[src/rtl/uart_rx_pkg.sv]
// Shared UART definitions: FSM state encoding and baud-timing helpers.
// Both receiver and transmitter blocks import this package.
package uart_rx_pkg;

    typedef enum logic [1:0] {
        IDLE  = 2'd0,
        START = 2'd1,
        DATA  = 2'd2,
        STOP  = 2'd3
    } uart_state_e;

    localparam int BAUD_CNT_W = 17;

    function automatic int baud_cnt_max(input int clk_freq, input int bps);
        return clk_freq / bps;
    endfunction

    function automatic int baud_half(input int clk_freq, input int bps);
        return baud_cnt_max(clk_freq, bps) / 2;
    endfunction

endpackage

[src/rtl/uart_rx_sync2.sv]
// Two-flop synchroniser for an asynchronous single-bit input.
// The reset value is configurable so an idle-high line looks idle out of reset.
module uart_sync2 #(
    parameter logic RST_VAL = 1'b1
) (
    input  logic clk,
    input  logic rst,
    input  logic d_i,
    output logic q_o
);

    logic s1_q, s2_q;

    always_ff @(posedge clk) begin
        if (rst) begin
            s1_q <= RST_VAL;
            s2_q <= RST_VAL;
        end else begin
            s1_q <= d_i;
            s2_q <= s1_q;
        end
    end

    assign q_o = s2_q;

endmodule

[src/rtl/uart_rx.sv]
// 8N1 UART receiver: mid-bit sampling, frame-error detection, and early
// return to IDLE at the stop sample so back-to-back frames are caught.
module uart_rx
    import uart_rx_pkg::*;
#(
    parameter int CLK_FREQ = 50_000_000,
    parameter int UART_BPS = 115200
) (
    input  logic       clk,
    input  logic       rst,
    input  logic       uart_rxd,
    output logic       rx_done,
    output logic [7:0] rx_data,
    output logic       frame_err,
    output logic       rx_busy
);

    localparam logic [BAUD_CNT_W-1:0] BAUD_CNT_MAX = BAUD_CNT_W'(baud_cnt_max(CLK_FREQ, UART_BPS));
    localparam logic [BAUD_CNT_W-1:0] HALF         = BAUD_CNT_W'(baud_half(CLK_FREQ, UART_BPS));
    localparam logic [BAUD_CNT_W-1:0] BAUD_LAST    = BAUD_CNT_MAX - BAUD_CNT_W'(1);

    uart_state_e           state_q, state_d;
    logic [BAUD_CNT_W-1:0] baud_q, baud_d;
    logic [2:0]            bit_q, bit_d;
    logic [7:0]            shift_q, shift_d;
    logic [7:0]            data_q, data_d;
    logic                  done_q, done_d;
    logic                  fe_q, fe_d;
    logic                  rxd_s, rxd_d_q;
    logic [1:0]            arm_q;
    logic                  start_edge, baud_wrap, at_half;

    uart_sync2 #(.RST_VAL(1'b1)) u_sync (
        .clk (clk),
        .rst (rst),
        .d_i (uart_rxd),
        .q_o (rxd_s)
    );

    // Edge search waits until the synchroniser and delay flop hold real line
    // samples, so a line already low when reset releases is not an edge.
    assign start_edge = (arm_q == 2'd3) && rxd_d_q && !rxd_s;
    assign baud_wrap  = (baud_q == BAUD_LAST);
    assign at_half    = (baud_q == HALF);

    always_ff @(posedge clk) begin
        if (rst) begin
            state_q <= IDLE;
            baud_q  <= '0;
            bit_q   <= '0;
            shift_q <= '0;
            data_q  <= '0;
            done_q  <= 1'b0;
            fe_q    <= 1'b0;
            rxd_d_q <= 1'b1;
            arm_q   <= '0;
        end else begin
            state_q <= state_d;
            baud_q  <= baud_d;
            bit_q   <= bit_d;
            shift_q <= shift_d;
            data_q  <= data_d;
            done_q  <= done_d;
            fe_q    <= fe_d;
            rxd_d_q <= rxd_s;
            if (arm_q != 2'd3) arm_q <= arm_q + 2'd1;
        end
    end

    always_comb begin
        state_d = state_q;
        bit_d   = bit_q;
        shift_d = shift_q;
        data_d  = data_q;
        done_d  = 1'b0;
        fe_d    = 1'b0;
        case (state_q)
            IDLE: begin
                if (start_edge) state_d = START;
            end
            START: begin
                if (at_half && rxd_s) begin
                    state_d = IDLE;
                end else if (baud_wrap) begin
                    state_d = DATA;
                    bit_d   = '0;
                end
            end
            DATA: begin
                if (at_half) shift_d = {rxd_s, shift_q[7:1]};
                if (baud_wrap) begin
                    if (bit_q == 3'd7) state_d = STOP;
                    else               bit_d   = bit_q + 3'd1;
                end
            end
            STOP: begin
                if (at_half) begin
                    state_d = IDLE;
                    if (rxd_s) begin
                        data_d = shift_q;
                        done_d = 1'b1;
                    end else begin
                        fe_d = 1'b1;
                    end
                end
            end
            default: state_d = IDLE;
        endcase

        // Counter restarts at 0 on every entry to START.
        if (state_q == IDLE || state_d == IDLE) baud_d = '0;
        else if (baud_wrap)                     baud_d = '0;
        else                                    baud_d = baud_q + BAUD_CNT_W'(1);
    end

    assign rx_done   = done_q;
    assign rx_data   = data_q;
    assign frame_err = fe_q;
    assign rx_busy   = (state_q != IDLE);

endmodule
[config.mk]
export PLATFORM = ihp-sg13g2
export DESIGN_NAME = uart_rx
export DESIGN_NICKNAME = d
export VERILOG_FILES = /design/src/rtl/uart_rx_pkg.sv /design/src/rtl/uart_rx_sync2.sv /design/src/rtl/uart_rx.sv
export SDC_FILE = /design/constraint.sdc
export NUM_CORES = 1
export LEC_CHECK = 0
export BUFFER_PORTS_ARGS = -buffer_cell sg13g2_buf_4
export CAP_MARGIN = 25
export CORE_MARGIN = 17
export CORE_UTILIZATION = 55
export CTS_CLUSTER_SIZE = 5
export DETAILED_ROUTE_END_ITERATION = 16
export PLACE_DENSITY = 0.76
export RECOVER_POWER = 25
export SYNTH_ARGS = -nofsm -noshare
export SYNTH_HDL_FRONTEND = slang
export SYNTH_SLANG_ARGS = --single-unit
[constraint.sdc]
create_clock -name clk -period 3 [get_ports clk]
set_input_delay 0.15 -clock clk [delete_from_list [all_inputs] [get_ports clk]]
set_output_delay 0.15 -clock clk [all_outputs]
set_load 0.05 [all_outputs]
==> results of run 1 <==
-- synthesized netlist by cell type --
library cell | count | area [µm²]
a21oi_1 | 8 | 72.58
a221oi_1 | 1 | 14.52
and2_1 | 18 | 163.3
and3_1 | 3 | 38.10
and4_1 | 1 | 14.52
buf_1 | 4 | 29.03
buf_16 | 1 | 45.36
buf_2 | 2 | 18.14
buf_4 | 4 | 58.06
dfrbpq_1 | 45 | 2204
inv_1 | 10 | 54.43
mux2_1 | 17 | 308.4
nand2_1 | 13 | 94.35
nand2b_1 | 4 | 36.29
nand3_1 | 8 | 72.58
nand4_1 | 11 | 119.8
nor2_1 | 3 | 21.77
nor2_2 | 10 | 108.9
nor2b_1 | 2 | 18.14
nor3_1 | 10 | 90.72
nor3_2 | 1 | 16.33
nor4_1 | 4 | 43.55
nor4_2 | 2 | 43.55
o21ai_1 | 4 | 36.29
or2_1 | 4 | 36.29
or3_1 | 1 | 12.70
tiehi | 1 | 7.258
xnor2_1 | 6 | 87.09
xor2_1 | 10 | 145.2
-- logic make-up after synthesis --
kind of cell,share of synthesized area
AOI/OAI and AO/OA,0.03076
other,0.001809
muxes,0.07689
and+or+nand+nor,0.2320
buffers and inverters,0.05111
xor gates and xnor gates,0.05789
DFF,0.5495
-- flip-flops by register name, summed over array words and instances, names as in the netlist --
register,count
rxd_d_q,1
baud_q,17
u_sync.s1_q,1
shift_q,8
bit_q,3
rx_done,1
frame_err,1
state_q,2
rx_data,8
u_sync.q_o,1
arm_q,2
-- worst reg2reg max path: cells and delay by family (launching register included) --
kind	cells	stage delay, ns
simple gates	4	0.69
buf+inv	2	0.44
compound gates	1	0.34
flops	1	0.21
-- area by class of cell --
type / instances / area, µm² / share of cell area
Timing Repair Buffer: 21 / 174.2 / 0.03869
Tie cell: 45 / 326.6 / 0.07255
Inverter: 10 / 54.43 / 0.01209
Sequential cell: 45 / 2205 / 0.4897
Multi-Input combinational cell: 141 / 1595 / 0.3543
Clock inverter: 3 / 16.33 / 0.003628
Clock buffer: 9 / 130.6 / 0.02902
-- layer usage --
metal   vias up  global-route usage
Metal5        -                   0
Metal4        0                   0
Metal3       18             0.08487
Metal2      615              0.1585
Metal1      828                   -
-- placed cells by master (no fill, tap or decap), types with 6 or more instances in the layout --
cell,n
and2_1,18
xnor2_1,6
a21oi_1,8
xor2_1,10
nand2_1,13
nand3_1,8
nor2_2,10
nor3_1,10
tiehi,45
buf_1,18
dfrbpq_1,45
mux2_1,17
nand4_1,11
inv_1,13
buf_4,12
-- power by group through the flow --
stage / Clock [mW] / Sequential [mW] / Combinational [mW]
floorplan: 0 / 0.822 / 0.0134
global placement: 0 / 0.823 / 0.0173
detailed placement: 0 / 0.823 / 0.0178
CTS: 0.246 / 0.813 / 0.0178
global route: 0.271 / 0.812 / 0.0217
finish: 0.239 / 0.813 / 0.0183
-- stage by stage --
step / setup slack (ns) / std cells / util
floorplan: 1.798 / 252 / -
global placement: 1.262 / 262 / 0.6266
detailed placement: 1.204 / 262 / 0.6266
CTS: 1.190 / 274 / 0.6474
global route: 1.034 / 274 / 0.6371
finish: 1.197 / 274 / 0.6371
-- worst max-delay path by stage --
stage	endpoint
floorplan	baud_q[6]$_SDFF_PP0_
global placement	baud_q[11]$_SDFF_PP0_
detailed placement	baud_q[16]$_SDFF_PP0_
CTS	baud_q[16]$_SDFF_PP0_
global route	baud_q[16]$_SDFF_PP0_
finish	baud_q[16]$_SDFF_PP0_
==> impl_metrics.py, run 1 <==
metrics = {
    "sta": {
        "drv_slew": 0,
        "fmaxAchievable_mhz": 554.6,
        "period_share": 0.6011,
        "fin_worst_skew_ns": 0.003375,
        "slew_headroom": 0.7438,
        "tightestPinTransition_ns": 0.6424,
        "fin_setup_tns_ns": 0,
        "period_needed_ns": 1.803,
        "final_hold_viol_count": 0,
        "rsz0062_at_grt": "false",
        "holdWs_ns": 0.1056,
        "drv_fanout": 0,
        "finalSetupViolCount": 0,
    },
    "detailed_routing": {
        "drc": 0,
        "avgRoutedWirePerCell_um": 20.15,
        "top_layer_used": "Metal4",
        "wl_metal3_um": 2181,
        "avgViaCountPerCell": 5.332,
        "wl_metal2_um": 3266,
        "wl_metal4_um": 73,
        "finalWirelength_um": 5521,
        "ant_nets": 0,
        "dr.pass1.iters": 4,
        "drt_iter0_markers": 101,
        "vias": 1461,
    },
    "power_and_ir_drop": {
        "sequentialPowerShare": 0.760,
        "combPwrFrac": 0.017,
        "leakagePower_nw": 179.8,
        "internal-power_uw": 928.3,
        "total_power_mw": 1.070,
        "power_density_nw_per_um2": 237.7,
        "power_switching_uw": 141.7,
        "switching_share": 0.1324,
        "p_clk_frac": 0.223,
        "vdd_drop_max_uv": 1642,
    },
    "floorplanning": {
        "initial_core_util": 0.5678,
        "dieHeight_um": 119.4,
        "die_w_um": 119.4,
        "die_area_um2": 14260,
        "core_area_um2": 7065,
        "nWellTaps": 0,
        "io_pins": 14,
        "row_count": 22,
    },
    "synthesis": {
        "synth_seq_area_share": 0.5495,
        "syn-cell-area_um2": 4012,
        "syn_area_per_cell_um2": 19.29,
        "yosys_warnings": 1,
        "postSynthCellCount": 208,
        "synth-seq-cells": 45,
        "ys_types": 29,
    },
    "grt": {
        "grt_pass1_wl_um": 9115,
        "grt_pass1_vias": 1505,
        "gr-total-overflow": 0,
        "grt_antenna_before_repair": 0,
        "grt_max_degree": 9,
        "track_usage": 0.05857,
    },
    "layout": {
        "syn_to_final_growth_pct": 12.21,
        "drive_above_1_share": 0.09124,
        "final_area_um2": 4502,
        "nets": 276,
        "fill_cells": 351,
        "n_antenna_cell": 0,
    },
    "setup_path": {
        "r2r_setup_slack_ns": 1.20,
        "crit_slowest_cell": "o21ai_1",
        "criticalPathCategory": "register to register",
        "cp-end-kind": "register",
        "cpPeakStageDelay_ns": 0.34,
        "reg2reg_from": "baud_q[13]$_SDFF_PP0_",
        "crit_family": "simple AND/OR/NAND/NOR gates",
        "crit_buf_inv": 2,
        "r2r-end": "baud_q[16]$_SDFF_PP0_",
        "cp_cell_sequence": "or3_1 -> nor4_2 -> nand3_1 -> o21ai_1 -> buf_1 -> buf_1 -> nor3_1",
        "critPathMostFrequentCell": "buf_1",
        "start_kind": "register",
        "required_ns": 3.10,
        "crit_cells": 7,
        "critPathLaunch": "baud_q[13]$_SDFF_PP0_",
        "crit_path_max_fanout": 8,
        "cp.arrival_ns": 1.90,
        "r2r_cells": 7,
    },
    "placement": {
        "dp_hpwl_um": 4312,
        "port_buffers": 13,
        "gp_congestion": 0.4479,
        "placed_cell_area_um2": 4427,
    },
    "clock_tree": {
        "cts_root_buf": "buf_4",
        "cts_buffer_depth": 2,
        "cts_resized": 0,
        "holdBufCountCts": 0,
        "tritoncts": "built",
        "cts.sinks": 45,
        "cts_max_level": 3,
        "numCtsBuffers": 9,
        "post-cts-setup-buffers": 0,
        "clk_pin_slew_ns": 0.05,
        "worstSkewPairLatency_ns": 0.22,
    },
    "hold_path": {
        "hold_start": "uart_rxd",
        "hold-path-cell-count": 2,
        "hp-class": "primary input to register",
        "whs_endpoint": "u_sync.s1_q$_SDFF_PP1_",
    },
    "job": {
        "maxCapViolCount": 0,
    },
    "outcome": {
        "status": "finished, final reports clean",
    },
}
Power figures use the tool's default switching activity.
==> run 2: changes to the inputs <==
Settings changed: ABC_AREA set to 1, CORE_UTILIZATION 55 to 53, PLACE_DENSITY 0.76 to 0.77.
Clock period 3 ns to 1.5 ns, I/O delays scaled along.
==> run 2 against run 1 <==
- clock power rose by 100%
- sequential share of layout area decreased by 0.057 points
- fmax grew 30%
- synthesized cell count increased by 14%
- routed wire length shrank 2.7%
- non-clock buffer count up 15
- clock skew barely moved
- sequential power grew 99%
- via count increased by 11%
- final cell count up 19%
- clock-buffer cell count unchanged
- highest routed layer unchanged
==> impl_metrics.py, run 2 <==
metrics = {
    "power_and_ir_drop": {
        "power_density_nw_per_um2": 474.8,
        "leakagePower_nw": 147.7,
        "vdd_drop_max_uv": 3494,
    },
    "sta": {
        "holdWs_ns": 0.2719,
        "period_share": 0.9226,
        "drv_slew": 0,
        "drv_fanout": 0,
        "fin_worst_skew_ns": 0.003216,
        "tightestPinTransition_ns": 0.2415,
        "fmaxAchievable_mhz": 722.6,
        "final_hold_viol_count": 0,
        "period_needed_ns": 1.384,
        "slew_headroom": 0.9037,
        "finalSetupViolCount": 0,
    },
    "grt": {
        "gr-total-overflow": 0,
        "grt_antenna_before_repair": 0,
        "grt_pass1_wl_um": 8848,
        "grt_pass1_vias": 1640,
        "track_usage": 0.05708,
        "grt_max_degree": 9,
    },
    "detailed_routing": {
        "finalWirelength_um": 5370,
        "wl_metal2_um": 3012,
        "wl_metal4_um": 90,
        "avgViaCountPerCell": 4.991,
        "avgRoutedWirePerCell_um": 16.52,
        "wl_metal3_um": 2267,
        "dr.pass1.iters": 4,
        "drc": 0,
        "vias": 1622,
        "drt_iter0_markers": 84,
        "ant_nets": 0,
    },
    "layout": {
        "largest_register": "baud_q",
        "final_cell_mix": "52 x inv_1, 45 x tiehi, 42 x dfrbpq_1",
        "final_common_cell": "inv_1",
        "n_antenna_cell": 0,
        "largest_reg_flops": 17,
        "drive_above_1_share": 0.09846,
        "fill_cells": 336,
        "syn_to_final_growth_pct": 20.58,
        "nets": 327,
        "fin_util": 0.6814,
    },
    "floorplanning": {
        "core_area_um2": 6630,
        "die_area_um2": 13940,
        "dieHeight_um": 118.1,
        "nWellTaps": 0,
        "row_count": 21,
        "die_w_um": 118.1,
        "io_pins": 14,
        "initial_core_util": 0.5651,
    },
    "synthesis": {
        "synth_ff_type": "dfrbpq_1",
        "synth_seq_area_share": 0.5884,
        "synth_commonest_cells": "49 x inv_1, 45 x dfrbpq_1, 31 x nor2_1, 24 x a21oi_1, 21 x o21ai_1",
        "syn-cell-area_um2": 3747,
        "synthDominantCellAreaShare": 0.5884,
        "postSynthCellCount": 238,
        "yosysTopAreaCell": "dfrbpq_1",
        "syn_area_per_cell_um2": 15.74,
        "ys_types": 23,
        "yosys_warnings": 1,
        "synth.area.top_cells": "dfrbpq_1 59%, inv_1 7.1%, nor2_1 6.0%",
        "synth-seq-cells": 45,
        "synth_most_common_cell": "inv_1",
    },
    "clock_tree": {
        "cts_buffer_depth": 2,
        "clk_pin_slew_ns": 0.04,
        "numCtsBuffers": 9,
        "cts_max_level": 3,
        "worstSkewPairLatency_ns": 0.23,
        "tritoncts": "built",
        "cts_root_buf": "buf_4",
        "cts.sinks": 45,
    },
    "hold_path": {
        "hp-class": "register to register",
    },
    "placement": {
        "dp_hpwl_um": 4109,
        "gp_congestion": 0.4475,
        "port_buffers": 13,
    },
    "setup_path": {
        "cp_cell_sequence": "nand2_2 -> nor3_2 -> nand4_1 -> nor3_2 -> nand4_1 -> nor3_2 -> buf_1 -> xnor2_1 -> nor2_1",
        "cpPeakStageDelay_ns": 0.22,
        "crit_slowest_cell": "dfrbpq_2",
        "crit_path_max_fanout": 5,
        "start_kind": "register",
        "cp.arrival_ns": 1.50,
        "r2r-end": "baud_q[15]$_SDFF_PP0_",
        "critPathMostFrequentCell": "nor3_2",
        "r2r_cells": 9,
        "critPathLaunch": "baud_q[0]$_SDFF_PP0_",
        "required_ns": 1.62,
        "criticalPathCategory": "register to register",
        "r2r_setup_slack_ns": 0.12,
        "reg2reg_from": "baud_q[0]$_SDFF_PP0_",
        "cp-end-kind": "register",
        "endpoint": "baud_q[15]$_SDFF_PP0_",
    },
    "job": {
        "maxCapViolCount": 0,
    },
    "outcome": {
        "status": "finished, final reports clean",
    },
}
-- run 2: changes by cell type after synthesis, moves of 4 or more --
cell     before  now
a21oi_1       8   24
or2_1         4    0
nor3_1       10   18
xnor2_1       6    2
and2_1       18    6
o21ai_1       4   21
nor2_2       10    0
mux2_1       17    0
nand4_1      11    5
inv_1        10   49
nor2_1        3   31
xor2_1       10    0
-- run 2: worst min path at each step --
| stage | end | cells after the start | slack, ns | startpoint |
|---|---|---|---|---|
| detailed placement | arm_q[0]$_SDFFE_PP0P_ | 2 | 0.23 | rst |
| CTS | u_sync.q_o$_SDFF_PP1_ | 1 | 0.27 | u_sync.s1_q$_SDFF_PP1_ |
| global route | u_sync.q_o$_SDFF_PP1_ | 1 | 0.29 | u_sync.s1_q$_SDFF_PP1_ |
| floorplan | arm_q[0]$_SDFFE_PP0P_ | 1 | 0.13 | rst |
| finish | u_sync.q_o$_SDFF_PP1_ | 1 | 0.27 | u_sync.s1_q$_SDFF_PP1_ |
| global placement | arm_q[1]$_SDFFE_PP0P_ | 2 | 0.23 | rst |
-- run 2: layout make-up --
class / count / area [µm²] / area share
Clock buffer: 9 / 130.6 / 0.02892
Clock inverter: 3 / 16.33 / 0.003614
Inverter: 51 / 284.9 / 0.06305
Multi-Input combinational cell: 136 / 1250 / 0.2767
Sequential cell: 45 / 2210 / 0.4892
Tie cell: 45 / 326.6 / 0.07229
Timing Repair Buffer: 36 / 299.4 / 0.06627
-- run 2: logic make-up after synthesis --
group,synth area share
flip-flops,0.5884
other,0.001937
AO/OA/AOI/OAI,0.1090
buffers and inverters,0.08765
AND/OR/NAND/NOR,0.2053
XOR/XNOR,0.007748
-- run 2: critical path: cells and delay by family, from the launching register on --
family / cells / cell delay (ns)
and+or+nand+nor: 7 / 0.86
DFF: 1 / 0.22
buffers and inverters: 1 / 0.11
xor gates and xnor gates: 1 / 0.08
-- run 2: per-layer routing --
layer / global-route usage / up-vias / part of all wire
Metal1: - / 921 / -
Metal2: 0.1474 / 686 / 0.56
Metal3: 0.08817 / 15 / 0.42
Metal4: 0 / 0 / 0.017
Metal5: 0 / - / 0
-- run 2: metrics by stage --
step	cells	instance area [µm²]	setup WS (ns)	total power [mW]	TNS, ns
CTS	320	4518	0.02974	2.154	0
floorplan	282	4066	0.1268	1.667	0
finish	325	4518	0.1162	2.145	0
global placement	306	4327	0.03453	1.675	0
global route	325	4518	-0.008223	2.209	-0.02598
detailed placement	306	4327	-0.03263	1.676	-0.06207
-- run 2: repair_timing --
item                       CTS  global route
hold buffers                 2             0
gates cloned                 0             0
setup buffers                0             5
setup endpoints to repair   12            17
pin swaps                    0             5
hold endpoints to repair     5             0
gates resized for setup      2            12
-- run 2: power by group --
part           internal [mW]  total (mW)  switching, mW
Clock                  0.226       0.484          0.258
Combinational         0.0110      0.0397         0.0287
Sequential              1.62        1.62        0.00268
Total                   1.86        2.14          0.289
==> run 3: changes to the inputs <==
Settings changed: CORE_UTILIZATION 53 to 55, PLACE_DENSITY 0.77 to 0.76.
Clock period 1.5 ns to 1.6 ns, I/O delays scaled along.
==> run 3 against run 2 <==
- non-clock buffer count fell by 8
- combinational power fell by 6.3%
- routed wire length rose by 1.4%
- first-iteration DRC count fell by 6.0%
- highest routed layer unchanged
- critical endpoint is now baud_q[16]$_SDFF_PP0_
- critical path type unchanged
- worst hold slack got worse by 0.00098 ns
- fmax fell by 5.3%
- largest power group unchanged
- critical path depth did not move
- utilization rose by 0.22 points
- final cell count fell by 2.5%
- setup slack improved by 0.022 ns
==> impl_metrics.py, run 3 (same netlist as run 2, synthesis figures left out) <==
metrics = {
    "setup_path": {
        "required_ns": 1.71,
        "cp-end-kind": "register",
        "criticalPathCategory": "register to register",
        "r2r_cells": 9,
        "crit_path_max_fanout": 5,
        "reg2reg_from": "baud_q[0]$_SDFF_PP0_",
        "r2r_setup_slack_ns": 0.14,
        "start_kind": "register",
        "cp.arrival_ns": 1.57,
        "r2r-end": "baud_q[16]$_SDFF_PP0_",
    },
    "sta": {
        "period_share": 0.9135,
        "fin_worst_skew_ns": 0.009021,
        "rsz0062_at_grt": "false",
        "holdWs_ns": 0.2709,
        "tightestPinTransition_ns": 0.2489,
        "drv_fanout": 0,
        "fmaxAchievable_mhz": 684.2,
        "period_needed_ns": 1.462,
        "finalSetupViolCount": 0,
        "drv_slew": 0,
        "fin_ws_ns": 0.1383,
        "fin_setup_tns_ns": 0,
        "slew_headroom": 0.9007,
        "final_hold_viol_count": 0,
    },
    "layout": {
        "final_common_cell": "inv_1",
        "final_cells": 317,
        "fill_cells": 329,
        "largest_register": "baud_q",
        "drive_above_1_share": 0.08202,
        "nets": 319,
        "n_antenna_cell": 0,
        "syn_to_final_growth_pct": 18.89,
        "ff_latch_area_um2": 2205,
        "fin_util": 0.6837,
        "final_cell_mix": "52 x inv_1, 45 x dfrbpq_1, 45 x tiehi",
        "largest_reg_flops": 17,
        "multiInputGateArea_um2": 1246,
        "final_area_um2": 4454,
    },
    "power_and_ir_drop": {
        "p_clk_frac": 0.226,
        "sequentialPowerShare": 0.756,
        "vdd_drop_max_uv": 2314,
        "switching_share": 0.1345,
        "power_density_nw_per_um2": 451.3,
        "total_power_mw": 2.010,
        "leakagePower_nw": 141.8,
        "combPwrFrac": 0.019,
        "internal-power_mw": 1.739,
        "power_switching_uw": 270.4,
    },
    "placement": {
        "placed_cell_area_um2": 4300,
        "gp_congestion": 0.4485,
        "port_buffers": 13,
        "dp_cells": 302,
        "dp_hpwl_um": 4186,
        "place_ws_ns": 0.08901,
    },
    "floorplanning": {
        "io_pins": 14,
        "die_area_um2": 13580,
        "row_count": 21,
        "dieHeight_um": 116.5,
        "die_w_um": 116.5,
        "core_area_um2": 6516,
        "nWellTaps": 0,
        "initial_core_util": 0.5750,
    },
    "detailed_routing": {
        "avgViaCountPerCell": 5.098,
        "wl_metal3_um": 2403,
        "drc": 0,
        "vias": 1616,
        "ant_nets": 0,
        "drt_iter0_markers": 79,
        "wl_metal4_um": 22,
        "wl_metal2_um": 3019,
        "avgRoutedWirePerCell_um": 17.18,
        "finalWirelength_um": 5446,
        "dr.pass1.iters": 4,
    },
    "hold_path": {
        "hp-class": "register to register",
        "hold_start": "u_sync.s1_q$_SDFF_PP1_",
        "hold-path-cell-count": 1,
        "whs_endpoint": "u_sync.q_o$_SDFF_PP1_",
    },
    "grt": {
        "grt_max_degree": 9,
        "grt_pass1_vias": 1656,
        "track_usage": 0.06096,
        "gr-total-overflow": 0,
        "grt_antenna_before_repair": 0,
        "grt_pass1_wl_um": 9216,
    },
    "clock_tree": {
        "numCtsBuffers": 9,
        "worstSkewPairLatency_ns": 0.23,
        "cts.sinks": 45,
        "cts_root_buf": "buf_4",
        "clk_pin_slew_ns": 0.05,
        "tritoncts": "built",
        "cts_max_level": 3,
        "cts_buffer_depth": 2,
    },
    "job": {
        "maxCapViolCount": 0,
    },
    "outcome": {
        "status": "finished, final reports clean",
    },
}
-- run 3: power groups by stage --
stage                     combinational (mW)  clock (mW)  sequential (mW)
after CTS                             0.0358       0.472             1.52
after detailed placement              0.0327           0             1.54
after global placement                0.0322           0             1.54
after floorplan                       0.0244           0             1.54
final                                 0.0372       0.453             1.52
after global routing                  0.0429       0.512             1.52
-- run 3: final cells by class --
type	count	share of cell area
Tie cell	45	0.07332
Multi-Input combinational cell	136	0.2798
Clock buffer	9	0.02933
Sequential cell	45	0.4949
Timing Repair Buffer	28	0.05499
Inverter	51	0.06395
Clock inverter	3	0.003666
-- run 3: how the worst max path moves through the flow --
| stage | end | slack (ns) | start | cells after the start |
|---|---|---|---|---|
| 3_3_place_gp | baud_q[6]$_SDFF_PP0_ | 0.14 | baud_q[15]$_SDFF_PP0_ | 12 |
| 2_1_floorplan | baud_q[16]$_SDFF_PP0_ | 0.23 | baud_q[0]$_SDFF_PP0_ | 9 |
| 3_5_place_dp | baud_q[5]$_SDFF_PP0_ | 0.09 | baud_q[15]$_SDFF_PP0_ | 12 |
| 4_1_cts | baud_q[5]$_SDFF_PP0_ | 0.07 | baud_q[15]$_SDFF_PP0_ | 12 |
| 5_1_grt | baud_q[7]$_SDFF_PP0_ | 0.002 | baud_q[15]$_SDFF_PP0_ | 13 |
| 6_report | baud_q[16]$_SDFF_PP0_ | 0.14 | baud_q[0]$_SDFF_PP0_ | 9 |
-- run 3: timing repair --
action,in CTS,in global routing
hold endpoints to repair,5,0
gates resized for setup,0,8
setup endpoints to repair,0,15
setup buffers,0,1
hold buffers,2,0
-- run 3: worst max-delay path: stages, from the launching register on --
cell	delay (ns)
dfrbpq_1	0.23
nand2_2	0.10
nor3_2	0.14
nand4_1	0.19
nor3_2	0.12
nand4_1	0.19
nor3_2	0.17
nand2_1	0.08
nand2_1	0.04
nor2b_2	0.09
-- run 3: metal layers --
metal / vias to the layer above / share of wire / global-route usage
Metal1: 908 / - / -
Metal2: 698 / 0.55 / 0.1541
Metal3: 10 / 0.44 / 0.09715
Metal4: 0 / 0.0040 / 0
Metal5: - / 0 / 0
